===== config.mk =====
export PLATFORM = asap7
export DESIGN_NAME = teclado
export DESIGN_NICKNAME = d
export VERILOG_FILES = /design/src/rtl/teclado.sv
export SDC_FILE = /design/constraint.sdc
export NUM_CORES = 1
export LEC_CHECK = 0
export ABC_AREA = 1
export BUFFER_PORTS_ARGS = -buffer_cell BUFx2_ASAP7_75t_R
export CAP_MARGIN = 0
export CELL_PAD_IN_SITES_DETAIL_PLACEMENT = 1
export CELL_PAD_IN_SITES_GLOBAL_PLACEMENT = 2
export CORE_MARGIN = 1
export CORE_UTILIZATION = 40
export CORNER = BC
export DETAILED_ROUTE_END_ITERATION = 10
export PLACE_DENSITY = 0.92
export SYNTH_ARGS = -nofsm -noshare
export SYNTH_HDL_FRONTEND = slang
export SYNTH_SLANG_ARGS = --single-unit

===== constraint.sdc =====
# times in ps, capacitances in fF
create_clock -name clk -period 290 [get_ports clk]
set_input_delay 58 -clock clk [delete_from_list [all_inputs] [get_ports clk]]
set_output_delay 58 -clock clk [all_outputs]
set_load 5 [all_outputs]

===== src/rtl/teclado.sv =====
// teclado: 4x4 keypad scanner with debounce, 20-digit code buffer and confirm strobe
module teclado #(
  parameter int SCAN_CYCLES = 100,
  parameter int DEBOUNCE_CYCLES = 5000,
  parameter int TIMEOUT_CYCLES = 5000000
) (
  input  logic        clk,
  input  logic        rst,
  input  logic        teclado_en,
  input  logic [3:0]  col_matrix,
  output logic [3:0]  lin_matrix,
  output logic [79:0] digitos_value,
  output logic        digitos_valid
);
  localparam logic [2:0] IDLE = 3'd0, SCAN = 3'd1, DEB_PRESS = 3'd2, HELD = 3'd3, DEB_REL = 3'd4;
  localparam int SW = $clog2(SCAN_CYCLES + 1);
  localparam int DW = $clog2(DEBOUNCE_CYCLES + 1);
  localparam int TW = $clog2(TIMEOUT_CYCLES + 1);
  localparam logic [SW-1:0] SCAN_LAST = SW'(SCAN_CYCLES - 1);
  localparam logic [DW-1:0] DEB_LAST = DW'(DEBOUNCE_CYCLES - 1);
  localparam logic [TW-1:0] TMO_LAST = TW'(TIMEOUT_CYCLES - 1);
  // nibble {row,col}: digits as-is, A-D as A-D, '*' = E, '#' = F
  localparam logic [63:0] KEYMAP = 64'hDF0E_C987_B654_A321;
  localparam logic [3:0] KEY_STAR = 4'hE, KEY_HASH = 4'hF;
  logic [2:0]    state;
  logic [1:0]    row, col_idx;
  logic [3:0]    col_m, col_s, pat, code;
  logic [SW-1:0] scan_cnt;
  logic [DW-1:0] deb_cnt;
  logic [TW-1:0] tmo_cnt;
  logic [79:0]   buffer;
  logic [4:0]    count;
  logic          one_low, deb_last, accept;
  always_comb begin
    one_low = (col_s == 4'hE) || (col_s == 4'hD) || (col_s == 4'hB) || (col_s == 4'h7);
    col_idx = (col_s == 4'hE) ? 2'd0 : (col_s == 4'hD) ? 2'd1 : (col_s == 4'hB) ? 2'd2 : 2'd3;
    deb_last = deb_cnt == DEB_LAST;
    accept = teclado_en && state == DEB_PRESS && col_s == pat && deb_last;
  end
  assign lin_matrix = (state == IDLE) ? 4'hF : ~(4'b0001 << row);
  always_ff @(posedge clk) begin
    if (rst) begin
      col_m <= 4'hF;
      col_s <= 4'hF;
      state <= IDLE;
      row <= '0;
      scan_cnt <= '0;
      deb_cnt <= '0;
      tmo_cnt <= '0;
      pat <= 4'hF;
      code <= 4'h0;
      buffer <= '1;
      count <= '0;
      digitos_value <= '1;
      digitos_valid <= 1'b0;
    end else begin
      col_m <= col_matrix;
      col_s <= col_m;
      digitos_valid <= 1'b0;
      if (!teclado_en) begin
        state <= IDLE;
        row <= '0;
        scan_cnt <= '0;
        deb_cnt <= '0;
        tmo_cnt <= '0;
        buffer <= '1;
        count <= '0;
      end else begin
        case (state)
          IDLE: begin
            state <= SCAN;
            row <= '0;
            scan_cnt <= '0;
          end
          SCAN: begin
            if (one_low) begin
              state <= DEB_PRESS;
              pat <= col_s;
              code <= KEYMAP[{row, col_idx, 2'b00} +: 4];
              deb_cnt <= '0;
              scan_cnt <= '0;
            end else begin
              scan_cnt <= (scan_cnt == SCAN_LAST) ? '0 : scan_cnt + 1'b1;
              row <= (scan_cnt == SCAN_LAST) ? row + 2'd1 : row;
            end
          end
          DEB_PRESS: begin
            state <= (col_s != pat) ? SCAN : deb_last ? HELD : DEB_PRESS;
            deb_cnt <= (col_s != pat || deb_last) ? '0 : deb_cnt + 1'b1;
          end
          HELD: begin
            state <= (col_s == 4'hF) ? DEB_REL : HELD;
            deb_cnt <= '0;
          end
          DEB_REL: begin
            state <= (col_s != 4'hF) ? HELD : deb_last ? SCAN : DEB_REL;
            deb_cnt <= (col_s != 4'hF || deb_last) ? '0 : deb_cnt + 1'b1;
          end
          default: state <= IDLE;
        endcase
        // an accepted key always wins over a simultaneous timeout expiry
        if (accept) begin
          tmo_cnt <= '0;
          if (code <= 4'd9) begin
            buffer <= {buffer[75:0], code};
            count <= (count == 5'd20) ? 5'd20 : count + 5'd1;
          end else if (code == KEY_HASH) begin
            digitos_value <= buffer;
            digitos_valid <= 1'b1;
            buffer <= '1;
            count <= '0;
          end else if (code == KEY_STAR) begin
            buffer <= '1;
            count <= '0;
          end
        end else if (count != 5'd0) begin
          if (tmo_cnt == TMO_LAST) begin
            buffer <= '1;
            count <= '0;
            tmo_cnt <= '0;
          end else begin
            tmo_cnt <= tmo_cnt + 1'b1;
          end
        end else begin
          tmo_cnt <= '0;
        end
      end
    end
  end
endmodule


===== asap7_excerpts/config.mk =====
# Excerpt of asap7/config.mk
# A value set with ?= is a default, which the design's own settings replace.
export DONT_USE_CELLS          = *x1p*_ASAP7* *xp*_ASAP7*
export DONT_USE_CELLS          += SDF* ICG*
export PLACE_DENSITY ?= 0.60
export MIN_ROUTING_LAYER       ?= M2
export MIN_CLK_ROUTING_LAYER   ?= M4
export MAX_ROUTING_LAYER       ?= M7

===== asap7_excerpts/tech.lef =====
# Excerpt of asap7/lef/asap7_tech_1x_201209.lef
LAYER M2
  TYPE ROUTING ;
  DIRECTION HORIZONTAL ;
  WIDTH 0.018 ;
  PITCH 0.045 0.036 ;
END M2
LAYER M3
  TYPE ROUTING ;
  DIRECTION VERTICAL ;
  PITCH 0.036 ;
  WIDTH 0.018 ;
END M3
LAYER M4
  TYPE ROUTING ;
  DIRECTION HORIZONTAL ;
  PITCH 0.048 ;
  WIDTH 0.024 ;
END M4
LAYER M5
  TYPE ROUTING ;
  DIRECTION VERTICAL ;
  PITCH 0.048 ;
  WIDTH 0.024 ;
END M5
LAYER M6
  TYPE ROUTING ;
  DIRECTION HORIZONTAL ;
  PITCH 0.064 ;
  WIDTH 0.032 ;
END M6
LAYER M7
  TYPE ROUTING ;
  DIRECTION VERTICAL ;
  PITCH 0.064 ;
  WIDTH 0.032 ;
  TYPE ROUTING ;
  DIRECTION VERTICAL ;
END M7
# Excerpt of asap7/lef/asap7sc7p5t_28_R_1x_220121a.lef
SITE asap7sc7p5t
  CLASS CORE ;
  SIZE 0.054 BY 0.270 ;
END asap7sc7p5t

===== asap7_excerpts/setRC.tcl =====
# Excerpt of asap7/setRC.tcl
# Resistance in kohm and capacitance in fF, per um of wire. Final timing uses extracted values instead.
set_layer_rc -layer M2 -resistance 4.62311E-02 -capacitance 1.84542E-01
set_layer_rc -layer M3 -resistance 3.63251E-02 -capacitance 1.53955E-01
set_layer_rc -layer M4 -resistance 2.03083E-02 -capacitance 1.89434E-01
set_layer_rc -layer M5 -resistance 1.93005E-02 -capacitance 1.71593E-01
set_layer_rc -layer M6 -resistance 1.18619E-02 -capacitance 1.76146E-01
set_layer_rc -layer M7 -resistance 1.25311E-02 -capacitance 1.47030E-01
set_wire_rc -signal -resistance 3.23151E-02 -capacitance 1.73323E-01
set_wire_rc -clock -resistance 5.13971E-02 -capacitance 1.44549E-01

===== asap7_excerpts/cells.lib =====
/* An excerpt, not the whole library; the values are those that the flow read. Cells: for some kinds
   of gate, the type with the most instances after synthesis (run 1). Some cells of the worst setup
   path after synthesis (run 1) are included. Some of that path's arcs have their delay table, in
   full. Where several tables fit an arc's edges, the slowest sets its delay; tables that set no
   delay on this path are left out. Units and nominal conditions, the same in each file, are given
   once. Other cells, attributes and tables are omitted. */
/* asap7/lib/NLDM/asap7sc7p5t_INVBUF_RVT_FF_nldm_220122.lib.gz */
library (asap7sc7p5t_INVBUF_RVT_FF_nldm_211120) {
  delay_model : table_lookup;
  capacitive_load_unit (1,ff);
  leakage_power_unit : "1pW";
  time_unit : "1ps";
  voltage_unit : "1V";
  nom_temperature : 0;
  nom_voltage : 0.77;
  operating_conditions (PVT_0P77V_0C) {
    process : 1;
    temperature : 0;
    voltage : 0.77;
  }
  lu_table_template (delay_template_7x7_x1) {
    variable_1 : input_net_transition;
    variable_2 : total_output_net_capacitance;
  }
  cell (BUFx6f_ASAP7_75t_R) {
    area : 0.1458;
    pin (Y) {
      direction : output;
      function : "A";
      max_capacitance : 184.32;
      timing () {
        related_pin : "A";
        timing_sense : positive_unate;
        timing_type : combinational;
        cell_rise (delay_template_7x7_x1) {
          index_1 ("5, 10, 20, 40, 80, 160, 320");
          index_2 ("2.88, 5.76, 11.52, 23.04, 46.08, 92.16, 184.32");
          values ( \
            "11.1796, 12.8783, 15.8158, 21.211, 31.6714, 52.4367, 93.878", \
            "12.7552, 14.4453, 17.3573, 22.7503, 33.1754, 54.0266, 95.4381", \
            "15.2904, 17.0001, 19.9247, 25.3504, 35.7968, 56.5456, 97.9057", \
            "18.7636, 20.5212, 23.5191, 28.9429, 39.4394, 60.216, 101.649", \
            "23.2679, 25.1298, 28.2278, 33.6601, 44.03, 64.9119, 106.453", \
            "28.7549, 30.8306, 34.1025, 39.6278, 50.11, 70.8639, 112.367", \
            "34.8474, 37.2272, 40.9109, 46.8083, 57.3144, 77.7961, 119.399" \
          );
        }
      }
    }
    pin (A) {
      direction : input;
      capacitance : 1.33316;
    }
  }
  cell (INVx1_ASAP7_75t_R) {
    area : 0.04374;
    leakage_power () {
      value : 32.6162;
    }
    pin (Y) {
      direction : output;
      function : "!A";
      max_capacitance : 46.08;
    }
    pin (A) {
      direction : input;
      capacitance : 0.683716;
    }
  }
}
/* asap7/lib/NLDM/asap7sc7p5t_OA_RVT_FF_nldm_211120.lib.gz */
library (asap7sc7p5t_OA_RVT_FF_nldm_211120) {
  lu_table_template (delay_template_7x7_x1) {
    variable_1 : input_net_transition;
    variable_2 : total_output_net_capacitance;
  }
  cell (OAI21x1_ASAP7_75t_R) {
    area : 0.11664;
    pin (Y) {
      direction : output;
      function : "(!A1 * !A2) + (!B)";
      max_capacitance : 46.08;
      timing () {
        related_pin : "B";
        timing_sense : negative_unate;
        timing_type : combinational;
        when : "(!A1 * A2)";
        cell_rise (delay_template_7x7_x1) {
          index_1 ("5, 10, 20, 40, 80, 160, 320");
          index_2 ("0.72, 1.44, 2.88, 5.76, 11.52, 23.04, 46.08");
          values ( \
            "4.5153, 5.54415, 7.57303, 11.4357, 19.1459, 34.3898, 64.7947", \
            "5.77036, 7.0775, 9.24196, 13.1404, 20.8487, 36.113, 66.6582", \
            "7.50921, 9.28714, 12.1151, 16.6274, 24.3531, 39.5391, 69.91", \
            "9.86958, 12.2873, 16.1448, 22.1334, 31.2917, 46.626, 77.0045", \
            "13.2078, 16.3835, 21.5228, 29.6533, 41.9807, 60.5372, 91.1939", \
            "17.9193, 22.0923, 29.0096, 39.9201, 56.6237, 81.5074, 118.539", \
            "24.5461, 30.0234, 39.1347, 53.7712, 76.0547, 110.118, 159.793" \
          );
        }
      }
    }
    pin (A1) {
      direction : input;
      capacitance : 1.23921;
    }
    pin (A2) {
      direction : input;
      capacitance : 1.07892;
    }
    pin (B) {
      direction : input;
      capacitance : 1.37889;
    }
  }
}
/* asap7/lib/NLDM/asap7sc7p5t_SIMPLE_RVT_FF_nldm_211120.lib.gz */
library (asap7sc7p5t_SIMPLE_RVT_FF_nldm_250407) {
  lu_table_template (delay_template_7x7) {
    variable_1 : input_net_transition;
    variable_2 : total_output_net_capacitance;
  }
  cell (NAND2x1_ASAP7_75t_R) {
    area : 0.08748;
    cell_leakage_power : 73.0228;
    leakage_power () {
      value : 73.0228;
    }
    pin (Y) {
      direction : output;
      function : "(!A) + (!B)";
      max_capacitance : 46.08;
    }
    pin (A) {
      direction : input;
      capacitance : 1.07898;
    }
    pin (B) {
      direction : input;
      capacitance : 1.08055;
    }
  }
  cell (NOR3x1_ASAP7_75t_R) {
    area : 0.16038;
    pin (Y) {
      direction : output;
      function : "(!A * !B * !C)";
      max_capacitance : 46.08;
      timing () {
        related_pin : "C";
        timing_sense : negative_unate;
        timing_type : combinational;
        cell_fall (delay_template_7x7) {
          index_1 ("5, 10, 20, 40, 80, 160, 320");
          index_2 ("0.72, 1.44, 2.88, 5.76, 11.52, 23.04, 46.08");
          values ( \
            "9.46702, 11.3355, 14.909, 21.8087, 35.3605, 62.1878, 115.78", \
            "10.9553, 12.8397, 16.4296, 23.3485, 36.9095, 63.7837, 117.33", \
            "13.9144, 15.9371, 19.5794, 26.5266, 40.0999, 66.9701, 120.523", \
            "18.2195, 20.7894, 25.2913, 32.9213, 46.5685, 73.4591, 127.014", \
            "24.1915, 27.4813, 33.2726, 43.1563, 59.2209, 86.4875, 140.026", \
            "32.654, 36.8477, 44.2819, 57.0853, 78.0129, 111.281, 166.194", \
            "45.3002, 50.6553, 60.1457, 76.5479, 103.762, 147.212, 215.181" \
          );
        }
      }
    }
    pin (A) {
      direction : input;
      capacitance : 1.43523;
    }
    pin (B) {
      direction : input;
      capacitance : 1.39649;
    }
    pin (C) {
      direction : input;
      capacitance : 1.3572;
    }
  }
}
/* asap7/lib/NLDM/asap7sc7p5t_SEQ_RVT_FF_nldm_220123.lib */
library (asap7sc7p5t_SEQ_RVT_FF_nldm_220123) {
  cell (DFFHQNx1_ASAP7_75t_R) {
    area : 0.2916;
    leakage_power () {
      value : 150.698;
    }
    pin (QN) {
      direction : output;
      function : "IQN";
      max_capacitance : 46.08;
    }
    pin (CLK) {
      direction : input;
      capacitance : 0.52201;
    }
    pin (D) {
      direction : input;
      capacitance : 0.62135;
    }
    ff (IQN,IQNN) {
      clocked_on : "CLK";
      next_state : "!D";
    }
  }
}

# After elaboration in Yosys (flattened, before gate mapping)
# Index checks and enable logic that the tools add are counted.
# op_classes
n_addsub	5
magnitude_cmp	1
eq_ne	22
shifts	2
mux	35
n_bitwise	5
reduce_logical	22
# ops
operator	n
$mux 80	6
$shiftx 64x7->4 const A	1
$pmux 13 s4	1
$mux 13	3
$mux 5	7
$eq 4x4->1 const B	6
$add 23x1->23 const B	1
$eq 23x23->1 const B	1
$pmux 3 s5	1
$mux 7	2
$pmux 7 s2	1
$add 13x1->13 const B	1
$eq 13x13->1 const B	1
$mux 3	4
$mux 2	5
$reduce_and 3->1	3
$add 7x1->7 const B	1
$eq 7x7->1 const B	1
$eq 3x2->1 const B	2
$ne 2x2->1 const B	3
$reduce_bool 2->1	3
$add 5x1->5 const B	1
$eq 5x5->1 const B	1
$logic_or 1x1->1	5
24 further kinds	31
# word_totals
ff_bits	230
in_bits	7
elab_cells	105

# Longest topological paths before layout
# Gate-level depths: netlist (run 1).
# depth
ltp_word	6
mapped_depth	13
depth_no_buf	11

# Worst setup path after synthesis (run 1)
# Ideal clock, no wire load.
# synth_timing
path_kind	flip-flop to flip-flop
from	register deb_cnt[6]
to	register buffer[77]
setup_time_ps	15.4
arrival_time_ps	224.5
required_time_ps	274.6
path_slack_ps	50.1
path_stages_with_launch	13
path_buffers	3
synth_period_minus_slack_ps	239.9
path_cell_list	DFFHQNx1 NAND2x2 NOR2x1 NAND2x2 NOR3x1 NAND2x2 BUFx6f OAI21x1 OAI21x1 BUFx6f BUFx12f NAND2x1 NAND2x1
# synth_between
elab_chain_cells	4
word_cells_on_any_way	7
classes_between	eq/ne: 2; mux: 1; reduce/logical: 4
# synth_rtl
item	line_no	text
start: declaration	29	logic [DW-1:0] deb_cnt;
start signal: assignment	89	deb_cnt <= (col_s != pat || deb_last) ? '0 : deb_cnt + 1'b1;
start signal: assignment	97	deb_cnt <= (col_s != 4'hF || deb_last) ? '0 : deb_cnt + 1'b1;
$eq 13x13->1 (*)	37	deb_last = deb_cnt == DEB_LAST;
$logic_and 1x1->1 (*)	38	accept = teclado_en && state == DEB_PRESS && col_s == pat && deb_last;
$ne 4x1->1 (no line) or $reduce_bool 2->1 (tied branches)	n/a	
$reduce_and 3->1 (no line)	n/a	
end signal: assignment	105	buffer <= {buffer[75:0], code};
end: declaration	31	logic [79:0] buffer;
# Mark *: on every way between the ends. The rest lies on a longest branch, timed or not.
# A chain may end at the register's enable or synchronous reset.

# Final worst setup path (run 1)
# layout_timing
from	register deb_cnt[6]
to	register buffer[1]
# The elaborated chain is that of the path after synthesis.

# Cells and area after synthesis (run 1), for the excerpt's cell types
# synth_cells_by_type
cell	n	total_area_um2
INVx1	241	10.541
DFFHQNx1	230	67.068
NAND2x1	220	19.246
OAI21x1	118	13.764
NOR3x1	8	1.283
BUFx6f	5	0.729
types not in the excerpt (27)	572	58.918
total	1394	171.548

# Cell delays on the worst setup path before layout (run 1)
# Ideal clock, no wire load.
# synth_path_start
path_kind	flip-flop to flip-flop
launch_clk_at_ps	0.0
# synth_arcs
cell	arc	edges	input_slew_ps	fanout	load_fF	arc_delay_ps
DFFHQNx1	CLK -> QN	rise -> fall	0.0	4	5.07	46.8
NAND2x2	B -> Y	fall -> rise	35.0	2	2.11	14.2
NOR2x1	A -> Y	rise -> fall	16.0	1	2.22	13.9
NAND2x2	B -> Y	fall -> rise	16.9	3	3.59	13.1
NOR3x1	C -> Y	rise -> fall	19.4	2	3.64	21.2
NAND2x2	B -> Y	fall -> rise	27.9	2	2.02	12.7
BUFx6f	A -> Y	rise -> rise	15.2	10	6.65	16.2
OAI21x1	B -> Y	rise -> fall	10.2	2	2.62	11.8
OAI21x1	B -> Y	fall -> rise	18.6	7	4.80	14.6
BUFx6f	A -> Y	rise -> rise	35.9	10	12.33	23.2
BUFx12f	A -> Y	rise -> rise	16.4	10	21.04	19.4
NAND2x1	B -> Y	rise -> fall	16.1	1	1.05	8.0
NAND2x1	A -> Y	fall -> rise	10.1	1	0.62	9.2
# synth_capture
arrival_time_ps	224.5
required_time_ps	274.6
path_slack_ps	50.1

==> results of run 1 <==
## layout by cell type (no fill, tap or decap), drive strengths merged
| master | instances |
|---|---|
| NAND2 | 237 |
| AOI21 | 200 |
| OAI22 | 2 |
| OR4 | 6 |
| OAI21 | 118 |
| AND5 | 1 |
| AO21 | 11 |
| BUF | 172 |
| OR5 | 2 |
| NOR2 | 63 |
| AND2 | 15 |
| AND4 | 6 |
| NAND3 | 5 |
| AND3 | 35 |
| XOR2 | 14 |
| NOR3 | 10 |
| INV | 245 |
| XNOR2 | 6 |
| OR2 | 5 |
| DFFHQN | 230 |
| AO22 | 1 |
| OA211 | 4 |
| OR3 | 85 |
| OA21 | 8 |
## worst max-delay path, delay by kind of cell, from the launching register on
family / cells / cell delay [ps]
AO/OA/AOI/OAI: 1 / 19
flip-flops: 1 / 51
buffers and inverters: 1 / 26
AND/OR/NAND/NOR: 8 / 132
## registers in the layout (all words and copies together) (netlist names)
signal         count
digitos_valid      1
pat                4
col_s              4
code               4
buffer            80
row                2
tmo_cnt           23
scan_cnt           7
col_m              4
count              5
deb_cnt           13
digitos_value     80
state              3
## power breakdown
| part | internal, mW | switching, mW | leakage [nW] |
|---|---|---|---|
| registers | 1.20 | 0.00343 | 30.9 |
| clock network | 0.586 | 0.433 | 5.80 |
| logic | 0.0319 | 0.0703 | 77.3 |
## routing by layer
| layer | vias up | routed length, µm | global-route usage |
|---|---|---|---|
| M1 | 4520 | - | - |
| M7 | - | 0 | 0 |
| M2 | 5786 | 1280 | 0.173 |
| M6 | 0 | 0 | 0 |
| M3 | 264 | 1480 | 0.148 |
| M5 | 0 | 73 | 0.0143 |
| M4 | 79 | 169 | 0.0151 |
## path summary, 6_finish.rpt
kind	end	slack [ps]	depth (start not counted)
hold reg to reg	col_s[3]	31	1
setup reg to reg	buffer[1]	17	10
setup / recovery	buffer[1]	17	10
hold / removal	col_m[1]	9	3
## area by class of cell
cell class / count / area [µm²] / area share
multi-input cells: 834 / 86.9 / 0.466
flip-flops and latches: 230 / 67.1 / 0.360
inverters: 244 / 10.8 / 0.0578
repair buffers: 125 / 10.2 / 0.0547
clock buffers: 47 / 6.87 / 0.0369
well taps: 152 / 4.43 / 0.0238
clock inverters: 1 / 0.0729 / 0.000391
## synthesized netlist by cell type, drive strengths merged
library cell | number | area (µm²)
OR5 | 2 | 0.233
INV | 244 | 10.7
OR3 | 85 | 7.44
AOI21 | 200 | 23.3
NAND3 | 5 | 0.802
OA21 | 8 | 0.816
DFFHQN | 230 | 67.1
OR2 | 5 | 0.437
AND2 | 15 | 1.31
AO22 | 1 | 0.131
NOR3 | 10 | 1.87
OAI21 | 118 | 13.8
OR4 | 6 | 0.612
AND5 | 1 | 0.117
XOR2 | 14 | 2.25
NOR2 | 63 | 5.57
AND4 | 6 | 0.612
AO21 | 11 | 0.962
NAND2 | 237 | 21.7
OA211 | 4 | 0.467
BUF | 86 | 6.97
AND3 | 35 | 3.06
OAI22 | 2 | 0.292
XNOR2 | 6 | 0.991
## repair_timing
action | 4_1_cts | 5_1_grt
endpoints found under the hold margin | 5 | 0
hold buffers | 5 | 0
endpoints found under the setup margin | 0 | 0
## cells by family after synthesis
family,count (synthesis)
AOI/OAI and AO/OA,344
xor gates and xnor gates,20
buffers and inverters,330
DFF,230
and+or+nand+nor,470
==> metrics.txt, run 1 <==
CP max stage cell=DFFHQNx1; clk buf depth=3; area of the core=424 µm²; Worst path max stage delay=51 ps; CP required=352 ps; Startpoint Class=register; Worst Tran Pin Value=161 ps; Peak Freq=3670 MHz; Final period util=0.940; Tot Pwr=2.32 mW; share of layout cells above drive strength 1=0.167; input/output buffers=91; Ports=92; xor/xnor cell area share of the yosys netlist=0.0189; H-tree depth=1; synthesized cell area=172 µm²; cells after synthesis=1,394; Distinct cells, synth=33; utilization after layout=0.439; die footprint=516 µm²; Worst-path clk slew=12 ps; Hold Vio Cnt, Final=0; fin nets=1,469; crit path kind=reg -> reg; Fillers=2,724; Crit. Startpoint=deb_cnt[6]; Initial Utilization=0.404; Cell Rows=76; placement-stage cell area=179 µm²; vias per std cell=6.52; total global-route track usage=0.0722; first-pass GRT wire length=5.05 mm; design area=186 µm²; Power Density=12,500 nW/µm²; gpl congestion=0.536; Synthesized Nets=1,401; post-DP HPWL=2.17 mm; CP Cell Sequence=NAND2x2 > NOR2x1 > NAND2x2 > NOR3x1 > NAND3x1 > NOR2x1 > NOR2x2 > BUFx6f > OAI21x1 > NAND2x1; pre-CTS WS=31.6 ps; # DRC=0; Max transition margin=0.497; startpoint of the worst hold path=col_matrix[1]; number of max-cap violations=0; CTS sink count=230; Via Count=10,600; dominant combinational cell family by area after synthesis=simple AND/OR/NAND/NOR gates; Leak=114 nW; Yosys warning total=1; synth-to-layout area growth=8.58%; WL per Instance=1.84 µm; ant diodes=0; Post-CTS Setup Repair Bufs=0; sequential share of the synthesized area=0.391; vias in the first global route=10,600; Worst setup EP type=register; Yosys reg bits=230; post-synthesis simple-gate area fraction=0.255; Die H=22.7 µm; CTS tree=done; critical path arrival=334 ps; Compound-Gate Fraction of Synth Area=0.232; CTS root buf=BUFx4; area share of fa/ha/maj cells after synthesis=0; Slew Limit Fails=0; Reg2Reg Launch Point=deb_cnt[6]; Post-DRT Antenna Nets=0; PnR worst setup slack=17.4 ps; setup TNS=0 ps; HP Class=in -> reg; DR iter-0 viols=194; Total Wirelength=3.01 mm; largest net degree at the start of global routing=84; final setup vio count=0; Pre-Repair DR Iteration Count=3; Post-Place Cells=1,580; status=complete, no violations; later-pin clock latency in the skew report=75 ps; Clock Skew=5.76 ps; worst-path fanout max=45; peak supply drop=3.75 mV; Non-Filler Instances=1,633; total grt overflow=0; RSZ-0062 raised after global routing=no; Die Width=22.7 µm; Final min period=273 ps; Synth Area per Inst=0.123 µm²; # resized after CTS=0; hold_ws=9.39 ps; Inserted Clock Buffers=27
Power figures use the tool's default switching activity.
==> run 2: changes to the inputs <==
CELL_PAD_IN_SITES_DETAIL_PLACEMENT = 0   (was 1)
CELL_PAD_IN_SITES_GLOBAL_PLACEMENT = 1   (was 2)
CORE_UTILIZATION = 48   (was 40)
==> run 2 against run 1 <==
Compared with the run above: clock power barely moved; non-clock buffer count fell by 3; global-route usage rose by 0.52 points; final cell count fell by 0.92%; sequential power barely moved; critical path type is now reg -> out; register-to-register slack improved by 11 ps; critical endpoint is now lin_matrix[0]; power rose by 1.6%; largest cell class unchanged.
==> metrics.txt, run 2 (synthesis gave the netlist of run 1 again) <==
# DRC=0 (unchanged); WL per Instance=1.71 µm (-7.3%); Worst-path clk slew=11 ps (about the same); Tot Pwr=2.36 mW (+1.6%); vias in the first global route=10,200 (-4.2%); DR iter-0 viols=298 (+54%); RSZ-0062 raised after global routing=no; Total Wirelength=2.76 mm (-8.2%); Clock Skew=8.32 ps (+2.55 ps); Crit. Startpoint=row[0]; Power Density=12,700 nW/µm² (+1.6%); share of layout cells above drive strength 1=0.167 (-0.000563); Post-DRT Antenna Nets=0 (unchanged); Startpoint Class=register; gpl congestion=0.542 (+1.1%); Final period util=0.919 (-0.0208); utilization after layout=0.531 (+0.0919); worst-path fanout max=8 (-82%); CP required=232 ps (-120 ps); ant diodes=0 (unchanged); Worst Tran Pin Value=287 ps (+126 ps); setup TNS=0 ps (unchanged); later-pin clock latency in the skew report=76 ps (+2 ps); Reg2Reg Depth=11 (+1); CTS root buf=BUFx4; Leak=115 nW (+0.66%); Pre-Repair DR Iteration Count=4 (+1); critical path arrival=209 ps (-126 ps); area of the core=351 µm² (-17%); final setup vio count=0 (unchanged); total global-route track usage=0.0774 (+0.00518); Max transition margin=0.104 (-0.393); biggest regs=buffer: 80 flops, digitos_value: 80 flops, tmo_cnt: 23 flops; input/output buffers=91 (unchanged); Reg2Reg Launch Point=deb_cnt[12]; commonest non-fill, non-tap cell in the layout=INVx1; total grt overflow=0 (unchanged); synth-to-layout area growth=8.63% (about the same); highest-count cells in the layout ignoring fill and taps=240 x INVx1, 230 x DFFHQNx1, 220 x NAND2x1, 200 x AOI21x1, 118 x OAI21x1; post-DP HPWL=1.94 mm (-10%); Peak Freq=3750 MHz (+2.3%); Ports=92 (unchanged); Slew Limit Fails=0 (unchanged); Hold Vio Cnt, Final=0 (unchanged); startpoint of the worst hold path=col_matrix[3]; vias per std cell=6.62 (+1.4%); number of max-cap violations=0 (unchanged); Inserted Clock Buffers=27 (unchanged); clk buf depth=3 (unchanged); Die Width=20.9 µm (-7.9%); largest net degree at the start of global routing=103 (+23%); # resized after CTS=0 (unchanged); peak supply drop=3.80 mV (+1.3%); fin nets=1,466 (-0.20%); Final min period=267 ps (-6.04 ps); crit path kind=reg -> out; CTS tree=done; Initial Utilization=0.489 (+0.0844); status=complete, no violations; Via Count=10,700 (+0.52%); first-pass GRT wire length=4.64 mm (-8.2%); M4 wire len=176 µm (+4.1%); die footprint=437 µm² (-15%); Cells on Worst Hold Path=3 (unchanged); Die H=20.9 µm (-7.9%); routed wl M3=1.36 mm (-8.4%); CTS sink count=230 (unchanged); Worst setup EP type=output port; WL M2=1.16 mm (-9.9%); H-tree depth=1 (unchanged); Cell Rows=69 (-9.2%); HP Class=in -> reg
==> run 2: changes by cell type in the layout (fill, tap and decap cells not counted), sizes merged <==
cell	change
BUF	-1
==> run 2: power breakdown <==
part,switching [mW],internal (mW)
Sequential,0.00341,1.20
Clock,0.434,0.615
Combinational,0.0699,0.0395
Total,0.508,1.85
==> run 2: worst paths after layout <==
check | slack [ps] | to
setup / recovery | 23 | lin_matrix[0]
hold / removal | 9 | col_m[3]
setup reg to reg | 29 | buffer[23]
hold reg to reg | 29 | col_s[2]
==> run 2: through the flow <==
step,setup slack (ps),instances,hold WS [ps],cell area [µm²]
final,23.4,1618,9.21,186
after global routing,12.4,1618,3.99,186
after CTS,20.4,1618,5.72,186
after detailed placement,37.2,1563,30.6,179
after global placement,39.3,1563,30.5,179
after floorplan,50.1,1394,30.4,172
==> run 2: cell type report <==
cell class / count / area [µm²]
inverter: 244 / 10.8
multi-input combinational: 834 / 86.9
clock buffer: 49 / 7.17
timing repair buffer: 122 / 10.3
fill: 1860 / 165
tap: 138 / 4.02
sequential: 230 / 67.1
clock inverter: 1 / 0.117
==> run 2: critical path, cell delays in order (launching register included) <==
cell      delay (ps)
DFFHQNx1          55
INVx1             33
OR3x1             26
BUFx2             20
==> run 2: timing repair <==
item,CTS,global route
setup buffers,0,0
hold buffers,5,0
endpoints found under the hold margin,6,0
==> run 2: per-layer routing <==
metal,global-route usage,vias up,part of all wire
M2,0.188,5748,0.42
M3,0.156,360,0.49
M1,-,4516,-
M7,0,-,0
M6,0,0,0
M5,0.0142,0,0.026
M4,0.0172,80,0.064
==> run 3: changes to the inputs <==
MAX_ROUTING_LAYER = M5   (was unset)
==> run 3 against run 2 <==
Compared with the run above: design area down 0.25%; non-clock buffer count down 2; clock skew down 0.50 ps; hold slack better by 0.074 ps; final cell count down 0.25%; count of clock-buffer cells in the layout down 2; power down 0.77%; critical endpoint unchanged; highest routed layer unchanged.
==> metrics.txt, run 3 (synthesis gave the netlist of run 1 again) <==
CTS tree=done; gpl congestion=0.589 (+8.7%); status=complete, no violations; # DRC=0 (unchanged); Reg2Reg Launch Point=deb_cnt[6]; Final min period=268 ps (+1.82 ps); CTS sink count=230 (unchanged); number of max-cap violations=0 (unchanged); Clock Skew=7.82 ps (-0.502 ps); Inserted Clock Buffers=27 (unchanged); biggest regs=buffer: 80 flops, digitos_value: 80 flops, tmo_cnt: 23 flops; startpoint of the worst hold path=col_matrix[3]; later-pin clock latency in the skew report=76 ps (about the same); vias per std cell=6.57 (-0.71%); Die H=20.9 µm (unchanged); Hold Vio Cnt, Final=0 (unchanged); Pre-Repair DR Iteration Count=3 (-1); Max transition margin=0.364 (+0.260); flop-to-flop setup slack=38 ps (+9 ps); input/output buffers=91 (unchanged); synth-to-layout area growth=8.35%; setup TNS=0 ps (unchanged); Startpoint Class=register; hold_ws=9.28 ps (+0.0739 ps); Fillers=1,820 (-2.2%); Worst-path clk slew=12 ps (about the same); Post-CTS Setup Repair Bufs=0 (unchanged); # resized after CTS=0 (unchanged); Leak=114 nW (-0.72%); Worst path max stage delay=55 ps (about the same); first-pass GRT wire length=4.52 mm (-2.5%); worst flop-to-flop path endpoint=buffer[9]; Hold Buf Count CTS=4 (-1); ant diodes=0 (unchanged); Cell Rows=69 (unchanged); post-DP HPWL=1.90 mm (-2.3%); H-tree depth=1 (unchanged); highest-count cells in the layout ignoring fill and taps=240 x INVx1, 230 x DFFHQNx1, 220 x NAND2x1, 200 x AOI21x1, 118 x OAI21x1; Non-Filler Instances=1,614 (-0.25%); Peak Freq=3730 MHz (-0.68%); utilization after layout=0.529 (-0.00133); Power Density=12,600 nW/µm² (-0.52%); CTS root buf=BUFx4; clk buf depth=3 (unchanged); commonest non-fill, non-tap cell in the layout=INVx1; Die Width=20.9 µm (unchanged); CP max stage cell=DFFHQNx1; Worst setup EP type=output port; Slew Limit Fails=0 (unchanged); Post-Place Cells=1,562 (-0.064%); Post-DRT Antenna Nets=0 (unchanged); largest net degree at the start of global routing=103 (unchanged); peak supply drop=3.64 mV (-4.2%); Cells on Worst Hold Path=3 (unchanged); Ports=92 (unchanged); CP Cell Sequence=INVx1 > OR3x1 > BUFx2; Multi-input gate area=86.9 µm² (unchanged); Worst Tran Pin Value=204 ps (-83.1 ps); DR iter-0 viols=187 (-37%); die footprint=437 µm² (unchanged); worst-path fanout max=8 (unchanged); FF+latch area=67.1 µm² (unchanged); Initial Utilization=0.489 (unchanged); total grt overflow=0 (unchanged); vias in the first global route=10,000 (-1.1%); crit path kind=reg -> out; Total Wirelength=2.68 mm (-3.0%); WL per Instance=1.66 µm (-2.8%); total global-route track usage=0.0973 (+0.0199); Final period util=0.925 (+0.00626); area of the core=351 µm² (unchanged); pre-CTS WS=38.0 ps (+0.819 ps); critical path arrival=210 ps (+2 ps); Via Count=10,600 (-0.95%); PnR worst setup slack=21.6 ps (-1.82 ps); Reg2Reg Depth=9 (-2); final setup vio count=0 (unchanged); Hold Path End=col_m[3]; fin nets=1,464 (-0.14%); HP Class=in -> reg; CP required=232 ps (about the same); RSZ-0062 raised after global routing=no; share of layout cells above drive strength 1=0.165 (-0.00226)
run 3: where the power goes:
part	total (mW)	internal, mW	switching (mW)
registers	1.20	1.20	0.00347
logic	0.103	0.0333	0.0695
clock network	1.04	0.603	0.435
total	2.34	1.83	0.508
run 3: per-stage QoR:
| stage | area [µm²] | total power, mW |
|---|---|---|
| after floorplan | 172 | 1.33 |
| after global placement | 178 | 1.34 |
| after detailed placement | 178 | 1.34 |
| after CTS | 186 | 2.36 |
| after global routing | 186 | 2.40 |
| final | 186 | 2.34 |
run 3: critical path: cells and delay by family, from the launching register on:
kind	cells	cell delay (ps)
AND/OR/NAND/NOR	1	26
buffers and inverters	2	53
flip-flops	1	55
run 3: layout make-up:
cell class,instances,area share
Multi-Input combinational cell,834,0.467
Sequential cell,230,0.361
Inverter,244,0.0579
Timing Repair Buffer,120,0.0538
Clock buffer,47,0.0379
Tap cell,138,0.0216
Clock inverter,1,0.000628
run 3: layer usage:
metal | up-vias | track usage | routed length, µm
M1 | 4510 | - | -
M2 | 5715 | 0.181 | 1150
M3 | 289 | 0.151 | 1290
M4 | 88 | 0.0161 | 158
M5 | 0 | 0.0150 | 79
M6 | 0 | - | 0
M7 | - | - | 0
run 3: worst max path at each step:
stage	depth (start not counted)	slack, ps	from	to
floorplan	12	50	deb_cnt[6]	buffer[77]
global placement	9	41	teclado_en	buffer[68]
detailed placement	9	38	teclado_en	buffer[25]
CTS	4	20	row[1]	lin_matrix[1]
global route	4	12	row[1]	lin_matrix[1]
finish	3	22	row[0]	lin_matrix[0]
